$ cat src/rtl/dmem_arbiter.sv
// Data-memory arbiter between the CPU MEM stage and a debug/loader port.
// Optional stall statistics counter enabled by defining DMEM_ARB_STATS_EN.
module dmem_arbiter #(
  parameter int ADDR_W     = 5,
  parameter int STARVE_MAX = 4
) (
  input  logic              clk,
  input  logic              rst,
  input  logic              cpu_req_i,
  input  logic              cpu_we_i,
  input  logic [ADDR_W-1:0] cpu_addr_i,
  input  logic [31:0]       cpu_wdata_i,
  output logic [31:0]       cpu_rdata_o,
  output logic              cpu_stall_o,
  input  logic              dbg_req_i,
  input  logic              dbg_we_i,
  input  logic [ADDR_W-1:0] dbg_addr_i,
  input  logic [31:0]       dbg_wdata_i,
  output logic              dbg_ack_o,
  output logic              dbg_err_o,
  output logic [31:0]       dbg_rdata_o,
  output logic              mem_en_o,
  output logic              mem_we_o,
  output logic [ADDR_W-1:0] mem_addr_o,
  output logic [31:0]       mem_wdata_o,
  input  logic [31:0]       mem_rdata_i,
  output logic [15:0]       stall_cnt_o
);

  localparam int CNT_W = $clog2(STARVE_MAX + 1);
  localparam logic [CNT_W-1:0] WAIT_MAX = CNT_W'(STARVE_MAX);

  localparam logic [0:0] ST_ARB = 1'b0;
  localparam logic [0:0] ST_ACK = 1'b1;

  logic [0:0]       r_state;
  logic [CNT_W-1:0] r_wait_cnt;
  logic             r_ack;
  logic             r_err;
  logic [31:0]      r_rdata;

  logic w_dbg_pend;
  logic w_dbg_mis;
  logic w_dbg_gnt;
  logic w_cpu_gnt;

  // Reset (rst low) masks every grant so the memory sees no strobe.
  always_comb begin
    w_dbg_pend = rst && dbg_req_i && (r_state == ST_ARB);
    w_dbg_mis  = w_dbg_pend && (dbg_addr_i[1:0] != 2'b00);
    w_dbg_gnt  = w_dbg_pend && !w_dbg_mis &&
                 (!cpu_req_i || (r_wait_cnt == WAIT_MAX));
    w_cpu_gnt  = rst && cpu_req_i && !w_dbg_gnt;
  end

  always_comb begin
    mem_en_o    = w_dbg_gnt || w_cpu_gnt;
    mem_we_o    = w_dbg_gnt ? dbg_we_i : (w_cpu_gnt && cpu_we_i);
    mem_addr_o  = w_dbg_gnt ? dbg_addr_i : cpu_addr_i;
    mem_wdata_o = w_dbg_gnt ? dbg_wdata_i : cpu_wdata_i;
  end

  assign cpu_rdata_o = mem_rdata_i;
  assign cpu_stall_o = cpu_req_i && w_dbg_gnt;
  assign dbg_ack_o   = r_ack;
  assign dbg_err_o   = r_err;
  assign dbg_rdata_o = r_rdata;

  always_ff @(posedge clk) begin
    if (!rst) begin
      r_state    <= ST_ARB;
      r_wait_cnt <= '0;
      r_ack      <= 1'b0;
      r_err      <= 1'b0;
      r_rdata    <= '0;
    end else begin
      r_state <= (r_state == ST_ARB && (w_dbg_gnt || w_dbg_mis)) ? ST_ACK : ST_ARB;

      // Starvation count only advances while an eligible request is losing.
      if (!dbg_req_i || w_dbg_gnt || w_dbg_mis)
        r_wait_cnt <= '0;
      else if (w_dbg_pend && r_wait_cnt != WAIT_MAX)
        r_wait_cnt <= r_wait_cnt + 1'b1;

      r_ack <= w_dbg_gnt || w_dbg_mis;
      r_err <= w_dbg_mis;
      if (w_dbg_mis)
        r_rdata <= '0;
      else if (w_dbg_gnt)
        r_rdata <= dbg_we_i ? 32'h0 : mem_rdata_i;
    end
  end

`ifdef DMEM_ARB_STATS_EN
  logic [15:0] r_stall_cnt;

  always_ff @(posedge clk) begin
    if (!rst)
      r_stall_cnt <= '0;
    else if (cpu_stall_o && r_stall_cnt != 16'hFFFF)
      r_stall_cnt <= r_stall_cnt + 16'd1;
  end

  assign stall_cnt_o = r_stall_cnt;
`else
  assign stall_cnt_o = 16'h0000;
`endif

endmodule

$ cat config.mk
export PLATFORM = asap7
export DESIGN_NAME = dmem_arbiter
export DESIGN_NICKNAME = d
export VERILOG_FILES = /design/src/rtl/dmem_arbiter.sv
export SDC_FILE = /design/constraint.sdc
export NUM_CORES = 1
export LEC_CHECK = 0
export ABC_AREA = 1
export BUFFER_PORTS_ARGS = -buffer_cell BUFx4_ASAP7_75t_R
export CORE_MARGIN = 1.5
export CORE_UTILIZATION = 45
export CORNER = TC
export DETAILED_ROUTE_END_ITERATION = 8
export PLACE_DENSITY = 0.81
export SETUP_SLACK_MARGIN = 10.0
export SLEW_MARGIN = 20
export SYNTH_ARGS = -nofsm -noshare
export SYNTH_HDL_FRONTEND = slang
export SYNTH_SLANG_ARGS = --single-unit
export TNS_END_PERCENT = 10
$ cat constraint.sdc
# times in ps, capacitances in fF
create_clock -name clk -period 310 [get_ports clk]
set_input_delay 0 -clock clk [delete_from_list [all_inputs] [get_ports clk]]
set_output_delay 0 -clock clk [all_outputs]
set_load 3 [all_outputs]
==> results.yml, run 1 <==
outcome:
  status: "finished, final reports clean"
pwr:
  intPower_mw: 0.2796
  p_sw_mw: 0.1387
  ir_drop_uv: 2103
  power_leakage_nw: 74.62
  p_per_area_mw_per_mm2: 5354
  pwr-share-comb: 0.404
  switching_share: 0.3315
  power_frac_seq: 0.340
  clockPowerShare: 0.256
timing:
  clock.fmax_mhz: 3355
  rsz0062_at_grt: "yes"
  post-route-min-period_ps: 298.1
  final.period_utilization: 0.9616
  maxSlewHeadroom: 0.5640
  finalSetupViolations: 0
  tns_ps: 0
  clock-skew-final_ps: 5.167
  drv_slew: 0
  worst_pin_slew_ps: 139.5
  hold_viol: 0
worst_setup_path:
  cp-end-kind: "output port"
  cp.required_ps: 310
  r2r-end: "dbg_rdata_o[9]"
  path_buf_inv: 3
  worstReg2RegStart: "r_state"
  startpoint_type: "flop"
  critPathKind: "reg2out"
  worstPathCellList: "NAND2x2, OAI21x1, BUFx6f, BUFx12, NAND3x1, OAI21x1, BUFx4"
  cp_max_fo: 20
  reg2reg_slack_ps: 47
  r2r_cells: 6
  arrival_ps: 298
  cpMaxStageDelayCell: "DFFHQNx1"
  critical_path.max_stage_delay_ps: 68
  cpLargestDelayFamily: "buffers and inverters"
  crit_path_frequent_cell: "OAI21x1"
layout:
  seqCellArea_um2: 10.79
  final_cell_mix: "218 x BUFx4, 107 x INVx1, 71 x OAI21x1"
  multi_input_area_um2: 30.25
  fin_area_um2: 78.15
  drive_gt1_frac: 0.4605
  final_common_cell: "BUFx4"
  diodes: 0
  fillers: 518
  syn2layout_area_growth_pct: 53.19
  num-nets-final: 795
synthesis:
  ys_seq_elements: 37
  synthesis.instances: 460
  yosysWarnings: 1
  yosysUniqueCellTypes: 22
  syn_area_per_cell_um2: 0.1109
  syn_area_um2: 51.02
  ys_seq_area_frac: 0.2115
clock_tree:
  ctsHtreeMaxLevel: 2
  tritoncts: "built"
  clock-sinks: 37
  clk_path_buf_depth: 2
  clockRootBuffer: "BUFx2"
  numCtsBuffers: 5
  clk_pin_slew_worst_paths_ps: 40
  insertion_delay_ps: 54
global_route:
  grt_pass1_vias: 4307
  gr-usage-m2: 0.1816
  grt_util_m3: 0.1784
  grt_util_m4: 0.05024
  grt_usage: 0.09128
  grt_max_degree: 40
  grt_pass1_wl_um: 2169
  top_usage_layer: "M2"
  overflow: 0
worst_hold_path:
  min_path_cells: 6
  worstHoldEndpoint: "dbg_rdata_o[1]"
  min_from: "mem_rdata_i[1]"
  min_path_type: "in2reg"
routing:
  viasPerCell: 5.803
  drtAntennaViolNets: 0
  drtIter0Drc: 137
  wl_per_cell_um: 1.983
  vias: 4410
  firstDrtPassIters: 3
  routed_wl_um: 1507
  drc: 0
floorplanning:
  rows: 38
  dieArea_um2: 186.2
  core_area_um2: 108.6
  die_h_um: 13.65
  start_util: 0.4698
  io_pins: 234
  die_x_um: 13.65
place:
  gp_congestion: 0.5568
  dpl.hpwl_um: 1175
  port_buffers: 217
  dpl_cell_area_um2: 70.92
flow_run:
  drv_cap: 0
==> sequential cells by signal, summed over array words and instances, names as in the netlist <==
register,count
dbg_err_o,1
dbg_rdata_o,32
r_state,1
r_wait_cnt,3
==> how the worst max path moves through the flow <==
stage	start	to	slack, ps	depth (start not counted)
3_5_place_dp	r_wait_cnt[0]	mem_wdata_o[9]	46	6
2_1_floorplan	r_wait_cnt[0]	dbg_rdata_o[0]	76	7
5_1_grt	r_state	mem_wdata_o[21]	2	6
3_3_place_gp	r_wait_cnt[0]	mem_wdata_o[2]	51	6
6_report	r_wait_cnt[1]	mem_wdata_o[20]	12	7
4_1_cts	r_wait_cnt[1]	mem_wdata_o[10]	8	7
==> synth_stat cells <==
| cell | number | area (um2) |
|---|---|---|
| INVx2 | 2 | 0.1166 |
| XNOR2x2 | 2 | 0.3208 |
| BUFx2 | 70 | 5.103 |
| OAI21x1 | 71 | 8.281 |
| INVx1 | 107 | 4.680 |
| NOR2x1 | 41 | 3.587 |
| AOI21x1 | 34 | 3.966 |
| NAND3x2 | 1 | 0.2916 |
| OR3x1 | 1 | 0.08748 |
| AND3x1 | 1 | 0.08748 |
| BUFx4f | 3 | 0.3499 |
| INVx3 | 1 | 0.07290 |
| TIELOx1 | 1 | 0.04374 |
| DFFHQNx1 | 37 | 10.79 |
| NAND3x1 | 68 | 10.91 |
| BUFx3 | 3 | 0.2624 |
| AO21x1 | 2 | 0.1750 |
| NOR2x2 | 2 | 0.2916 |
| NAND2x1 | 3 | 0.2624 |
| AND2x2 | 2 | 0.1750 |
| NAND2x2 | 3 | 0.4374 |
| BUFx6f | 5 | 0.7290 |
==> worst reg2reg max path, stage delays in order, from the launching register on <==
cell and delay [ps]:
DFFHQNx1 74, INVx2 21, NOR2x2 17, BUFx3 25, AO21x2 48, BUFx6f 43, AOI21x1 21
==> routing by layer <==
metal | vias up | routed length (um)
M1 | 1784 | -
M2 | 2200 | 507
M3 | 328 | 677
M4 | 98 | 214
M5 | 0 | 107
M6 | 0 | 0
M7 | - | 0
==> cell families (layout without fill, tap and decap cells) <==
logic type             after synthesis  count (layout)  synth area share
other                                1              16         0.0008574
AND/OR/NAND/NOR                    122             122            0.3161
buffers and inverters              191             400            0.2218
XOR/XNOR                             2               2          0.006288
AO/OA/AOI/OAI                      107             107            0.2435
flip-flops                          37              37            0.2115
==> metrics by stage <==
| stage | cells | setup WS [ps] | utilization | hold slack [ps] | total power [mW] |
|---|---|---|---|---|---|
| 2_1_floorplan | 475 | 75.61 | - | 17.54 | 0.2369 |
| 3_3_place_gp | 698 | 51.06 | 0.6531 | 45.80 | 0.3010 |
| 3_5_place_dp | 698 | 46.09 | 0.6531 | 45.85 | 0.3021 |
| 4_1_cts | 746 | 7.564 | 0.6916 | 4.988 | 0.4125 |
| 5_1_grt | 760 | 2.159 | 0.7197 | 9.400 | 0.4303 |
| 6_report | 760 | 11.91 | 0.7197 | 9.296 | 0.4184 |
==> cell type report <==
cell class / count / area share
repair buffers: 282 / 0.3625
clock buffers: 7 / 0.01175
clock inverters: 1 / 0.0009328
inverters: 110 / 0.06231
multi-input cells: 231 / 0.3871
well taps: 76 / 0.02836
tie cells: 16 / 0.008955
flip-flops and latches: 37 / 0.1381
==> power by group through the flow <==
stage	Clock (mW)	Sequential [mW]	Combinational (mW)
after detailed placement	0	0.149	0.153
final	0.107	0.142	0.169
after global routing	0.112	0.142	0.176
after global placement	0	0.149	0.152
after CTS	0.108	0.142	0.163
after floorplan	0	0.149	0.0881
==> repair_timing <==
item / in CTS / in global routing
hold buffers: 37 / 0
pin swaps: 1 / 13
endpoints found under the hold margin: 34 / 0
gates cloned: 0 / 3
setup buffers: 3 / 11
endpoints found under the setup margin: 39 / 39
resized for setup: 10 / 21
Power figures use the tool's default switching activity.
==> inputs of run 2 (changes only) <==
--- a/config.mk
+++ b/config.mk
@@ -11,7 +11,7 @@
 export CORE_UTILIZATION = 45
 export CORNER = TC
 export DETAILED_ROUTE_END_ITERATION = 8
-export PLACE_DENSITY = 0.81
+export PLACE_DENSITY = 0.79
 export SETUP_SLACK_MARGIN = 10.0
 export SLEW_MARGIN = 20
 export SYNTH_ARGS = -nofsm -noshare
==> results.yml, run 2 (synthesis results as in run 1) <==
layout:
  final_util: 0.7703
  drive_gt1_frac: 0.5000
  multi_input_area_um2: 33.01
  final_cell_mix: "209 x BUFx4, 107 x INVx1, 71 x OAI21x1"
  syn2layout_area_growth_pct: 63.96
  final_common_cell: "BUFx4"
  num-nets-final: 808
  largest_register_ffs: 32
  seqCellArea_um2: 10.79
  fillers: 499
  diodes: 0
global_route:
  grt_pass1_wl_um: 2158
  grt_pass1_vias: 4326
  gr-usage-m2: 0.1856
  grt_util_m4: 0.05197
  grt_usage: 0.09003
  grt_max_degree: 36
  overflow: 0
  grt_util_m3: 0.1735
  top_usage_layer: "M2"
worst_setup_path:
  arrival_ps: 301
  cp-end-kind: "output port"
  startpoint_type: "flop"
  cp_max_fo: 6
  critPathKind: "reg2out"
  r2r-end: "dbg_rdata_o[7]"
  r2r_cells: 9
  worstReg2RegStart: "r_state"
  cp.required_ps: 310
  reg2reg_slack_ps: 30
timing:
  tns_ps: 0
  maxSlewHeadroom: 0.6079
  clock-skew-final_ps: 3.508
  drv_slew: 0
  hold_viol: 0
  post-route-min-period_ps: 300.8
  rsz0062_at_grt: "yes"
  worst_pin_slew_ps: 125.5
  clock.fmax_mhz: 3325
  finalSetupViolations: 0
  worst_hold_slack_ps: 7.061
  final.period_utilization: 0.9702
pwr:
  p_per_area_mw_per_mm2: 5106
  pwr-share-comb: 0.430
  ir_drop_uv: 2476
  power_frac_seq: 0.333
  power_leakage_nw: 82.85
  clockPowerShare: 0.237
  intPower_mw: 0.2850
  p_sw_mw: 0.1420
  switching_share: 0.3325
routing:
  drtAntennaViolNets: 0
  drc: 0
  routed_wl_um: 1606
  vias: 4579
  viasPerCell: 5.931
  drtIter0Drc: 58
  firstDrtPassIters: 2
  wl_per_cell_um: 2.080
worst_hold_path:
  min_from: "rst"
  worstHoldEndpoint: "r_state"
  min_path_cells: 5
  min_path_type: "in2reg"
floorplanning:
  core_area_um2: 108.6
  rows: 38
  die_x_um: 13.65
  dieArea_um2: 186.2
  io_pins: 234
  start_util: 0.4698
  die_h_um: 13.65
place:
  gp_congestion: 0.5540
  port_buffers: 217
  dpl.hpwl_um: 1168
clock_tree:
  numCtsBuffers: 5
  clockRootBuffer: "BUFx2"
  ctsHtreeMaxLevel: 2
  insertion_delay_ps: 52
  tritoncts: "built"
  clock-sinks: 37
  clk_path_buf_depth: 2
  clk_pin_slew_worst_paths_ps: 33
outcome:
  status: "finished, final reports clean"
flow_run:
  drv_cap: 0
run 2: metal layers:
layer  routed length [um]  up-vias
M1                      -     1793
M2                    546     2306
M5                    100        0
M6                      0        0
M7                      0        -
M4                    229      102
M3                    729      378
run 2: critical path, cell delays in order, from the launching register on:
cell and delay (ps):
DFFHQNx1 61, BUFx3 26, NAND3x2 24, NOR2x2 25, BUFx3 26, BUFx12f 21, NAND3x1 17, OAI21x1 14
BUFx4 30
run 2: timing repair:
action | 4_1_cts | 5_1_grt
gates resized for setup | 8 | 61
pin swaps | 2 | 24
hold buffers | 36 | 0
endpoints found under the hold margin | 34 | 0
setup buffers | 6 | 14
gates cloned | 1 | 8
endpoints found under the setup margin | 38 | 39
run 2: power by group through the flow:
| stage | logic, mW | registers, mW | clock network, mW |
|---|---|---|---|
| global route | 0.191 | 0.142 | 0.107 |
| detailed placement | 0.153 | 0.149 | 0 |
| CTS | 0.165 | 0.142 | 0.103 |
| floorplan | 0.0881 | 0.149 | 0 |
| global placement | 0.152 | 0.149 | 0 |
| finish | 0.184 | 0.142 | 0.101 |
run 2: worst max-delay path by stage:
stage	startpoint	to	slack [ps]	depth (start not counted)
6_report	r_state	mem_wdata_o[2]	9	8
5_1_grt	r_state	mem_we_o	-2	8
4_1_cts	r_state	mem_addr_o[0]	11	8
3_5_place_dp	r_state	dbg_rdata_o[27]	39	6
3_3_place_gp	r_state	dbg_rdata_o[27]	41	6
2_1_floorplan	r_wait_cnt[0]	dbg_rdata_o[0]	76	7
run 2: cell type report:
class,count,area share
Timing Repair Buffer,295,0.3723
Inverter,110,0.05822
Tap cell,76,0.02649
Tie cell,16,0.008367
Clock buffer,7,0.01098
Sequential cell,37,0.1290
Multi-Input combinational cell,231,0.3946
run 2: through the flow:
stage | power (mW) | setup slack (ps) | instances | area [um2]
2_1_floorplan | 0.2369 | 75.61 | 475 | 51.67
3_3_place_gp | 0.3011 | 41.32 | 700 | 71.15
3_5_place_dp | 0.3021 | 39.19 | 700 | 71.15
4_1_cts | 0.4102 | 10.79 | 750 | 75.92
5_1_grt | 0.4394 | -2.243 | 772 | 83.65
6_report | 0.4271 | 9.250 | 772 | 83.65
==> inputs of run 3 (changes only) <==
--- a/config.mk
+++ b/config.mk
@@ -5,13 +5,13 @@
 export SDC_FILE = /design/constraint.sdc
 export NUM_CORES = 1
 export LEC_CHECK = 0
-export ABC_AREA = 1
 export BUFFER_PORTS_ARGS = -buffer_cell BUFx4_ASAP7_75t_R
 export CORE_MARGIN = 1.5
-export CORE_UTILIZATION = 45
+export CORE_UTILIZATION = 42
 export CORNER = TC
 export DETAILED_ROUTE_END_ITERATION = 8
-export PLACE_DENSITY = 0.79
+export PLACE_DENSITY = 0.81
+export RECOVER_POWER = 50
 export SETUP_SLACK_MARGIN = 10.0
 export SLEW_MARGIN = 20
 export SYNTH_ARGS = -nofsm -noshare
==> results.yml, run 3 <==
outcome:
  status: "finished, final reports clean"
worst_setup_path:
  cpLargestDelayFamily: "simple AND/OR/NAND/NOR gates"
  worstReg2RegStart: "r_state"
  startpoint_type: "flop"
  cpMaxStageDelayCell: "DFFHQNx1"
  path_buf_inv: 2
  setup.worst_path.start: "r_state"
  worstPathCellList: "AND3x4, AND2x6, NAND2x2, BUFx6f, AO21x2, BUFx4"
  r2r_cells: 7
  critical_path.max_stage_delay_ps: 61
  r2r-end: "dbg_rdata_o[15]"
  cp-end-kind: "output port"
  cp.required_ps: 310
  cp_max_fo: 35
  critPathKind: "reg2out"
  reg2reg_slack_ps: 33
  arrival_ps: 292
clock_tree:
  clockRootBuffer: "BUFx2"
  clk_path_buf_depth: 2
  clock-sinks: 37
  ctsHtreeMaxLevel: 2
  insertion_delay_ps: 52
  clk_pin_slew_worst_paths_ps: 35
  tritoncts: "built"
  numCtsBuffers: 5
flow_run:
  drv_cap: 0
layout:
  largest_register_ffs: 32
  num-nets-final: 688
  drive_gt1_frac: 0.6828
  seqCellArea_um2: 10.79
  syn2layout_area_growth_pct: 67.20
  multi_input_area_um2: 19.13
  final_common_cell: "BUFx4"
  final_cell_mix: "217 x BUFx4, 61 x AO21x2, 56 x BUFx2"
  fin_cells: 645
  fillers: 472
  diodes: 0
timing:
  hold_viol: 0
  maxSlewHeadroom: 0.7261
  worst_pin_slew_ps: 87.64
  tns_ps: 0
  rsz0062_at_grt: "yes"
  drv_slew: 0
  clock-skew-final_ps: 3.622
  setup_slack_ps: 17.90
  finalSetupViolations: 0
  clock.fmax_mhz: 3424
  final.period_utilization: 0.9422
  post-route-min-period_ps: 292.1
worst_hold_path:
  min_path_cells: 4
  min_path_type: "in2reg"
  min_from: "mem_rdata_i[7]"
  worstHoldEndpoint: "dbg_rdata_o[7]"
synthesis:
  synth_commonest_cells: "64 x BUFx2, 61 x AO21x2, 40 x INVx1"
  synth_top_area_frac: 0.2873
  ys_seq_area_frac: 0.2873
  syn_area_per_cell_um2: 0.1089
  synthMostInstantiatedCell: "BUFx2"
  ys_seq_elements: 37
  syn_area_um2: 37.56
  yosysWarnings: 1
  synthesis.instances: 345
  async_flop_share: 0
  yosys.area.top_type: "DFFHQNx1"
  synthFlopType: "DFFHQNx1"
  yosysUniqueCellTypes: 26
  synthTopCellsByArea: "DFFHQNx1 29%, AO21x2 17%, BUFx2 12%, AND3x1 8.9%, AND2x2 7.7%"
global_route:
  grt_usage: 0.09745
  overflow: 0
  grt_pass1_wl_um: 1932
  grt_max_degree: 39
  grt_pass1_vias: 3879
routing:
  routed_wl_um: 1287
  drc: 0
  drtIter0Drc: 75
  wl_per_cell_um: 1.995
  firstDrtPassIters: 2
  vias: 3874
  viasPerCell: 6.006
  drtAntennaViolNets: 0
place:
  gp_congestion: 0.5816
  dp_slack_ps: 41.64
  port_buffers: 217
  dpl.hpwl_um: 1016
  placed_cells: 579
pwr:
  ir_drop_uv: 2163
  p_per_area_mw_per_mm2: 5991
  power_leakage_nw: 69.87
floorplanning:
  io_pins: 234
  rows: 34
  dieArea_um2: 155.2
  start_util: 0.4354
  core_area_um2: 86.26
  die_h_um: 12.46
  die_x_um: 12.46
run 3: cell types whose count changed after synthesis, sizes merged, moves of 38 or more:
cell,previous run,this run
NOR2,43,2
OAI21,71,0
INV,110,40
AO21,2,68
NAND3,69,0
AND3,1,39
run 3: tightest hold or removal path, stage by stage:
cell,delay [ps]
BUFx2,15
BUFx4,25
AND4x1,16
AO21x2,19
run 3: repair_timing:
item,in CTS,in global routing
setup endpoints to repair,38,38
hold endpoints to repair,35,6
hold buffers,42,6
gates cloned,1,0
setup buffers,1,8
resized for setup,5,2
pin swaps,0,3
run 3: cell type report:
class / count / share of cell area
Inverter: 40 / 0.02786
Sequential cell: 37 / 0.1718
Tap cell: 68 / 0.03158
Timing Repair Buffer: 283 / 0.4395
Clock buffer: 8 / 0.01347
Tie cell: 16 / 0.01114
Multi-Input combinational cell: 193 / 0.3046
run 3: how the worst max path moves through the flow:
stage | endpoint | slack, ps | cells past startpoint
after floorplan | dbg_rdata_o[23] | 92 | 5
after global placement | mem_wdata_o[29] | 46 | 6
after detailed placement | mem_wdata_o[27] | 42 | 6
after CTS | mem_we_o | 10 | 6
after global routing | mem_wdata_o[27] | 10 | 6
final | mem_wdata_o[27] | 18 | 6
run 3: cells by family (layout without fill, tap and decap cells):
kind of cell	after synthesis	after routing	share of synthesized area
other cells	1	16	0.001165
flops	37	37	0.2873
xor+xnor	2	2	0.008540
buf+inv	115	331	0.2096
compound gates	74	74	0.2030
simple gates	116	117	0.2904
run 3: routing by layer:
| layer | global-route usage | vias up | wire length (um) |
|---|---|---|---|
| M5 | 0.04450 | 0 | 108 |
| M6 | 0 | 0 | 0 |
| M3 | 0.1750 | 323 | 523 |
| M2 | 0.1798 | 1886 | 409 |
| M1 | - | 1562 | - |
| M7 | 0 | - | 0 |
| M4 | 0.08494 | 103 | 246 |
run 3: power breakdown:
part	leakage (nW)	internal, mW	total [mW]	switching (mW)
Combinational	60.7	0.0821	0.140	0.0573
Sequential	8.12	0.142	0.143	0.000643
Clock	1.02	0.0465	0.0937	0.0473
Total	69.9	0.271	0.376	0.105
run 3: metrics by stage:
stage	power (mW)	hold WS, ps	utilization	instance area [um2]
after floorplan	0.2131	6.754	-	38.21
after global placement	0.2749	36.82	0.6636	57.24
after detailed placement	0.2756	37.36	0.6636	57.24
after CTS	0.3731	1.101	0.7133	61.53
after global routing	0.3866	-0.1701	0.7280	62.80
final	0.3762	2.494	0.7280	62.80
